### src/rtl/ahb_slave_if_param.sv
// ahb_slave_if_param: AHB-side slave of the AHB2APB bridge that decodes, pipelines and returns read data.
// Define AHB_SLV_ERR_RESP_EN to add the two-cycle ERROR response for unmapped addresses.
module ahb_slave_if_param #(
  parameter int                ADDR_W      = 32,
  parameter int                DATA_W      = 32,
  parameter int                NUM_SLV     = 3,
  parameter logic [ADDR_W-1:0] BASE_ADDR   = 32'h8000_0000,
  parameter int                REGION_BITS = 26
) (
  input  logic              Hclk,
  input  logic              Hreset,
  input  logic              Hwrite,
  input  logic              Hreadyin,
  input  logic [1:0]        Htrans,
  input  logic [ADDR_W-1:0] Haddr,
  input  logic [DATA_W-1:0] Hwdata,
  input  logic [DATA_W-1:0] Prdata,
  output logic              valid,
  output logic [ADDR_W-1:0] Haddr1,
  output logic [ADDR_W-1:0] Haddr2,
  output logic [DATA_W-1:0] Hwdata1,
  output logic [DATA_W-1:0] Hwdata2,
  output logic              Hwritereg,
  output logic [NUM_SLV-1:0] tempselx,
  output logic [DATA_W-1:0] Hrdata,
  output logic [1:0]        Hresp,
  output logic              Hreadyout
);

  localparam logic [1:0] TR_NONSEQ = 2'b10;
  localparam logic [1:0] TR_SEQ    = 2'b11;

  logic [ADDR_W-1:0] off;
  logic [ADDR_W-1:0] idx;
  logic              in_range;
  logic              active;
  logic              err_idle;

  // The lower-bound test stops a wrapped subtraction from aliasing into the window.
  assign off      = Haddr - BASE_ADDR;
  assign idx      = off >> REGION_BITS;
  assign in_range = (Haddr >= BASE_ADDR) && (idx < ADDR_W'(NUM_SLV));
  assign active   = Hreadyin && (Htrans inside {TR_NONSEQ, TR_SEQ});
  assign valid    = active && in_range && err_idle;
  assign Hrdata   = Prdata;

  always_comb begin
    tempselx = '0;
    for (int i = 0; i < NUM_SLV; i++) begin
      if (in_range && (idx == ADDR_W'(i))) tempselx[i] = 1'b1;
    end
  end

  always_ff @(posedge Hclk) begin
    if (Hreset) begin
      Haddr1    <= '0;
      Haddr2    <= '0;
      Hwdata1   <= '0;
      Hwdata2   <= '0;
      Hwritereg <= 1'b0;
    end else if (Hreadyin) begin
      Haddr1    <= Haddr;
      Haddr2    <= Haddr1;
      Hwdata1   <= Hwdata;
      Hwdata2   <= Hwdata1;
      Hwritereg <= Hwrite;
    end
  end

`ifdef AHB_SLV_ERR_RESP_EN
  typedef enum logic [1:0] {
    S_IDLE,
    S_ERR1,
    S_ERR2
  } err_state_t;

  err_state_t err_state;

  // Transfers arriving during either ERROR cycle are ignored, so ERR2 always returns to IDLE.
  always_ff @(posedge Hclk) begin
    if (Hreset) begin
      err_state <= S_IDLE;
      Hresp     <= 2'b00;
      Hreadyout <= 1'b1;
    end else begin
      case (err_state)
        S_IDLE: begin
          if (active && !in_range) begin
            err_state <= S_ERR1;
            Hresp     <= 2'b01;
            Hreadyout <= 1'b0;
          end
        end
        S_ERR1: begin
          err_state <= S_ERR2;
          Hresp     <= 2'b01;
          Hreadyout <= 1'b1;
        end
        default: begin
          err_state <= S_IDLE;
          Hresp     <= 2'b00;
          Hreadyout <= 1'b1;
        end
      endcase
    end
  end

  assign err_idle = (err_state == S_IDLE);
`else
  assign Hresp     = 2'b00;
  assign Hreadyout = 1'b1;
  assign err_idle  = 1'b1;
`endif

endmodule

### config.mk
export PLATFORM = asap7
export DESIGN_NAME = ahb_slave_if_param
export DESIGN_NICKNAME = d
export VERILOG_FILES = /design/src/rtl/ahb_slave_if_param.sv
export SDC_FILE = /design/constraint.sdc
export NUM_CORES = 1
export LEC_CHECK = 0
export ABC_CLOCK_PERIOD_IN_PS = 244
export BUFFER_PORTS_ARGS = -buffer_cell BUFx2_ASAP7_75t_R
export CAP_MARGIN = 20
export CORE_UTILIZATION = 30
export CORNER = BC
export CTS_CLUSTER_DIAMETER = 5
export DETAILED_ROUTE_END_ITERATION = 6
export PLACE_DENSITY = 0.55
export RECOVER_POWER = 50
export SLEW_MARGIN = 20
export SYNTH_ARGS = -nofsm -noshare
export SYNTH_HDL_FRONTEND = slang
export SYNTH_SLANG_ARGS = --single-unit
### constraint.sdc
# times in ps, capacitances in fF
create_clock -name Hclk -period 244 [get_ports Hclk]
set_clock_uncertainty 10 [all_clocks]
set_input_delay 12.2 -clock Hclk [delete_from_list [all_inputs] [get_ports Hclk]]
set_output_delay 12.2 -clock Hclk [all_outputs]
set_load 3 [all_outputs]
# Word level (Yosys, flattened, before mapping)
# Cells that the tools add are included.
# Widths: inputs -> output; s select.
# op_classes
reduce_logical,8
mux,3
eq_ne,4
n_addsub,1
order_cmp,2
# ops
operator,count
$ge 32x32->1 const B,1
$logic_not 32->1,1
$sub 32x32->32 const B,1
$eq 6x1->1 const B,1
$eq 6x2->1 const B,1
$logic_and 1x1->1,6
$lt 6x2->1 const B,1
$eq 2x2->1 const B,2
$mux 1,3
$reduce_bool 2->1,1
# word_totals
out_inout_bits,168
word_cells,23
ff_bits,129
input_bits,102

# Longest topological paths before layout
# Gate-level depths: netlist of run 1.
# depth
depth_word,5
mapped_depth,5
mapped_depth_nobuf,2

# Worst setup path before layout of run 1
# Ideal clock, no wire load.
# synth_timing
kind,input port to flip-flop
from,input Hreadyin
to,register Hwdata2[30]
cell_stages,5
arrival_time_ps,86.6
setup_time_ps,15.2
path_slack_ps,132.2
required_ps,218.8
path_buffers,3
cell_sequence,BUFx6f BUFx12f BUFx12f NAND2x1 OA211x2
# synth_rtl
item,line_no,text
start: declaration,13,"input logic Hreadyin,"
end signal: assignment,65,Hwdata2 <= Hwdata1;
end: declaration,22,"output logic [DATA_W-1:0] Hwdata2,"

==> impl_metrics.ini, run 1 <==
[synthesis]
synth.area.top_cells = DFFHQNx1, OA211x2, OA21x2, INVx1, AND2x2
synth_top_cell_area_share_pct = 45.31
syn-cell-area_um2 = 83.02
ys_top_cells_by_count = INVx1, DFFHQNx1
synth_fa_ha_area_share_pct = 0
synthSimpleGateAreaFrac_pct = 21.23
yosysWarnings = 1
synth_xor_area_share_pct = 0
async_flop_share_pct = 0
synth_compound_area_share_pct = 16.98
synth_comb_area_leader = simple AND/OR/NAND/NOR gates
synthFlopType = DFFHQNx1
syn_avg_cell_area_um2 = 0.1239
yosysTopAreaCell = DFFHQNx1
synth_seq_cells = 129
synth_cell_types = 16
syn-instance-count = 670
yosysSeqAreaShare_pct = 45.31
synth.most_common_cell = INVx1

[grt]
grt_pass1_vias = 6140
track_usage_pct = 6.342
grt_max_degree = 61
grt_overflow = 0
grt_pass1_wl_um = 2835

[detailed_routing]
wl_um = 1822
drc_errors = 0
viasPerCell = 5.521
drtIter0Drc = 174
antenna_left = 0
dr_total_vias = 6586
dr.pass1.iters = 4
drt-wirelength-per-cell_um = 1.527

[sta]
fin_setup_tns_ps = 0
tightest_slew_ps = 161.3
slew_viol_final = 0
min_period_over_period_pct = 80.81
fmax_mhz = 5071
min_period_ps = 197.2
rsz0062_at_grt = no
relSlewSlack_pct = 49.61
hold_viol = 0
setup_viol = 0

[floorplanning]
io_pins = 270
dieArea_um2 = 347.3
dieHeight_um = 18.64
die_x_um = 18.64
start_util_pct = 30.41
core_um2 = 273.0
num_rows = 61

[min_path]
hold_class = in -> reg

[layout]
stdcell_count = 1193
area_delta_synth_final_pct = 41.78
final_core_util_pct = 43.11
drive_above_1_share_pct = 62.75
diodes = 0
nFillCells = 1424
fin_nets = 1160

[worst_setup_path]
cp-end-kind = flop
critical_path_class = in -> reg
worst_setup_path_start_kind = primary input
cp.arrival_ps = 242
cp.required_ps = 288
cp_max_fo = 54

[power_and_ir_drop]
ir_drop_uv = 6441
powerDensity_nw_per_um2 = 19020
p_leak_nw = 72.97

[placement]
place_congestion = 0.5199
dp_hpwl_um = 1218
io_buffers = 201
dp_cells = 926

[clock_network]
cts_root_buf = BUFx4
clk_pin_slew_ps = 12
cts_setup_buffers = 0
clockBufferDepth = 2
htreeDepth = 4
clock-sinks = 129
cts_hold_buf = 192
clk_latency_ps = 62
cts_resized = 0
cts_made_buffers = 17
cts_tree = done

[run]
drv_cap = 0

[run_status]
status = finished clean
worst max-delay path, stage by stage:
cell	delay, ps
BUFx2	11
BUFx5	34
BUFx2	73
AND2x2	38
BUFx2	14
OA21x2	16
BUFx2	13
sequential cells by signal (all words and copies together) (netlist names):
register and cells:
Haddr2 32, Haddr1 32, Hwritereg 1, Hwdata2 32
Hwdata1 32
area by class of cell:
cell class | count | area (µm²) | share of cell area (%)
clock buffers | 22 | 4.782 | 4.063
repair buffers | 446 | 32.69 | 27.77
inverters | 132 | 5.774 | 4.905
tie cells | 3 | 0.1312 | 0.1115
clock inverters | 10 | 1.429 | 1.214
multi-input cells | 329 | 31.73 | 26.95
well taps | 122 | 3.558 | 3.022
flip-flops and latches | 129 | 37.62 | 31.96
placed cells by master, fill, tap and decap left out, types with 4 or more instances in the layout:
| cell type | count |
|---|---|
| OA211x2 | 64 |
| NOR2x1 | 65 |
| NAND2x1 | 65 |
| OA21x2 | 65 |
| BUFx10 | 16 |
| INVx5 | 4 |
| AND2x2 | 65 |
| AND4x1 | 4 |
| INVx1 | 132 |
| BUFx3 | 4 |
| BUFx2 | 441 |
| DFFHQNx1 | 129 |
path summary, 6_finish.rpt:
| path | end | slack, ps | startpoint | depth (start not counted) |
|---|---|---|---|---|
| worst min register to register | Hwdata2[7] | 41 | Hwdata2[7] | 2 |
| worst max register to register | Haddr1[21] | 140 | Haddr1[21] | 3 |
| worst min-delay path | Hwdata2[11] | 3 | Hreadyin | 3 |
| worst max-delay path | Haddr1[18] | 47 | Hreadyin | 7 |
metal layers:
metal / up-vias / GRT usage, % / wire (µm) / part of all wire (%)
M5: 14 / 2.793 / 112 / 6.1
M4: 172 / 3.058 / 157 / 8.6
M3: 298 / 12.21 / 848 / 47
M2: 3318 / 13.15 / 702 / 39
M7: - / 0 / 0 / 0
M1: 2784 / - / - / -
M6: 0 / 0.1255 / 1 / 0.055
cell families (layout without fill, tap and decap cells):
group	after synthesis	in the layout
AOI/OAI and AO/OA	129	129
DFF	129	129
buffers and inverters	210	610
other	2	3
and+or+nand+nor	200	200
power by group:
| group | internal (mW) | switching [mW] |
|---|---|---|
| sequential | 0.849 | 0.0324 |
| clock | 0.586 | 0.385 |
| combinational | 0.212 | 0.174 |
| total | 1.65 | 0.591 |
through the flow:
stage                     total power [mW]  cell area (µm²)  setup slack, ps  hold WS (ps)
after global routing                 2.298            117.7            45.82       0.06545
after CTS                            2.244            115.5            82.17        -33.13
final                                2.239            117.7            46.82         2.628
after global placement               1.213            95.27            79.31         14.46
after detailed placement             1.214            95.27            78.89         14.46
after floorplan                      1.154            83.06            132.2         19.65
Note: power is estimated with default switching activity, not from simulation.
==> run 2: changes to the inputs <==
--- a/config.mk
+++ b/config.mk
@@ -5,7 +5,8 @@
 export SDC_FILE = /design/constraint.sdc
 export NUM_CORES = 1
 export LEC_CHECK = 0
-export ABC_CLOCK_PERIOD_IN_PS = 244
+export ABC_AREA = 1
+export ABC_CLOCK_PERIOD_IN_PS = 200
 export BUFFER_PORTS_ARGS = -buffer_cell BUFx2_ASAP7_75t_R
 export CAP_MARGIN = 20
 export CORE_UTILIZATION = 30
==> constraint.sdc (replaced) <==
# times in ps, capacitances in fF
create_clock -name Hclk -period 200 [get_ports Hclk]
set_clock_uncertainty 10 [all_clocks]
set_input_delay 10 -clock Hclk [delete_from_list [all_inputs] [get_ports Hclk]]
set_output_delay 10 -clock Hclk [all_outputs]
set_load 3 [all_outputs]
==> impl_metrics.ini, run 2 <==
[synthesis]
syn_avg_cell_area_um2 = 0.1156
synth.most_common_cell = NOR2x1
syn-cell-area_um2 = 85.66
synth_cell_types = 13
yosysWarnings = 1
async_flop_share_pct = 0
yosysTopAreaCell = DFFHQNx1
ys_top_cells_by_count = NOR2x1, INVx1, AO21x1, DFFHQNx1, AND2x2
synth_top_cell_area_share_pct = 43.91
synth.area.top_cells = DFFHQNx1, NOR2x1, AO21x1, INVx1, AND2x2
yosysSeqAreaShare_pct = 43.91
syn-instance-count = 741
synth_seq_cells = 129
synthFlopType = DFFHQNx1

[grt]
track_usage_pct = 6.654
grt_pass1_vias = 6542
grt_pass1_wl_um = 3088
grt_max_degree = 56
grt_overflow = 0

[run]
drv_cap = 0

[clock_network]
cts_tree = done
htreeDepth = 4
clk_latency_ps = 62
cts_made_buffers = 17
clockBufferDepth = 2
clock-sinks = 129
cts_setup_buffers = 0
cts_root_buf = BUFx4
clk_pin_slew_ps = 13

[min_path]
hold_class = in -> reg
worstHoldStart = Hreset

[worst_setup_path]
cp_common_cell = BUFx2
worst_setup_path_start_kind = primary input
critical_path_class = in -> reg
max_stage_delay_ps = 51
rr_startpoint = Haddr1[24]
cp.required_ps = 240
crit_chain = BUFx2 -> BUFx2 -> BUFx2 -> INVx2 -> BUFx2 -> NOR2x1 -> BUFx2 -> NOR2x1 -> BUFx2
crit_path_start = Hreadyin
cp-end-kind = flop
cp.arrival_ps = 214
cp_slowest_cell = INVx2
cp_max_fo = 36

[run_status]
status = finished clean

[floorplanning]
die_x_um = 18.90
num_rows = 62
core_um2 = 282.0
io_pins = 270
dieArea_um2 = 357.1
start_util_pct = 30.37
dieHeight_um = 18.90

[detailed_routing]
drt-wirelength-per-cell_um = 1.464
drc_errors = 0
drtIter0Drc = 106
wl_um = 1997
dr_total_vias = 7138
dr.pass1.iters = 4
viasPerCell = 5.233
antenna_left = 0

[sta]
hold_viol = 0
fmax_mhz = 5729
relSlewSlack_pct = 59.54
rsz0062_at_grt = no
min_period_over_period_pct = 87.27
setup_viol = 0
slew_viol_final = 0
tightest_slew_ps = 129.5
fin_setup_tns_ps = 0
setup_ws_ps = 25.46
min_period_ps = 174.5

[layout]
diodes = 0
drive_above_1_share_pct = 51.69
most-common-layout-cells = BUFx2, NOR2x1, INVx1
stdcell_count = 1364
fin_nets = 1330
layout_commonest_cell = BUFx2
area_delta_synth_final_pct = 49.96

[power_and_ir_drop]
powerDensity_nw_per_um2 = 21930
ir_drop_uv = 5834
p_leak_nw = 74.23
fin_total_pwr_mw = 2.817

[placement]
dp_hpwl_um = 1297
place_congestion = 0.5235
io_buffers = 201
dp_slack_ps = 48.40
dp_cells = 1008
## run 2: routing by layer
metal | wire length (µm) | track usage [%] | vias to the layer above | part of all wire (%)
M1 | - | - | 3121 | -
M6 | 1 | 0.1571 | 0 | 0.050
M5 | 121 | 2.964 | 16 | 6.1
M7 | 0 | 0 | - | 0
M2 | 758 | 13.49 | 3507 | 38
M4 | 146 | 2.639 | 173 | 7.3
M3 | 969 | 13.38 | 321 | 49
## run 2: final timing paths
check	endpoint	slack, ps	cells past startpoint
worst max-delay path	Hwdata1[14]	25	9
worst min-delay path	Hwdata2[5]	1	4
worst max register to register	Haddr1[24]	102	3
worst min register to register	Haddr2[23]	35	2
## run 2: worst max-delay path, delay by kind of cell
kind / cells / cell delay [ps]
buf+inv: 7 / 169
simple gates: 2 / 20
## run 2: cells by family after synthesis
family | Yosys count | synth area share (%)
AND/OR/NAND/NOR | 271 | 27.68
other | 2 | 0.1021
AO/OA/AOI/OAI | 129 | 13.17
buffers and inverters | 210 | 15.13
flip-flops | 129 | 43.91
## run 2: repair_timing
item                       in CTS  in global routing
hold endpoints to repair      103                 81
gates resized for setup         0                  0
setup endpoints to repair       0                  0
hold buffers                  212                113
## run 2: power breakdown
part,internal [mW],total (mW),switching (mW)
clock,0.658,1.13,0.472
sequential,1.04,1.09,0.0461
combinational,0.319,0.598,0.280
## run 2: through the flow
stage | instance area (µm²) | hold slack (ps) | util (%)
after floorplan | 85.70 | 4.404 | -
after global placement | 98.91 | 10.06 | 35.07
after detailed placement | 98.91 | 10.06 | 35.07
after CTS | 120.4 | -47.99 | 42.71
after global routing | 128.5 | 0.5498 | 45.54
final | 128.5 | 1.031 | 45.54
## run 2: area by class of cell
class                      instances  area [µm²]
fill                            1458       153.6
clock buffer                      21       4.389
timing repair buffer             544       40.18
clock inverter                    10       1.691
multi-input combinational        400       34.99
tie                                3      0.1312
sequential                       129       37.62
tap                              124       3.616
inverter                         133       5.832
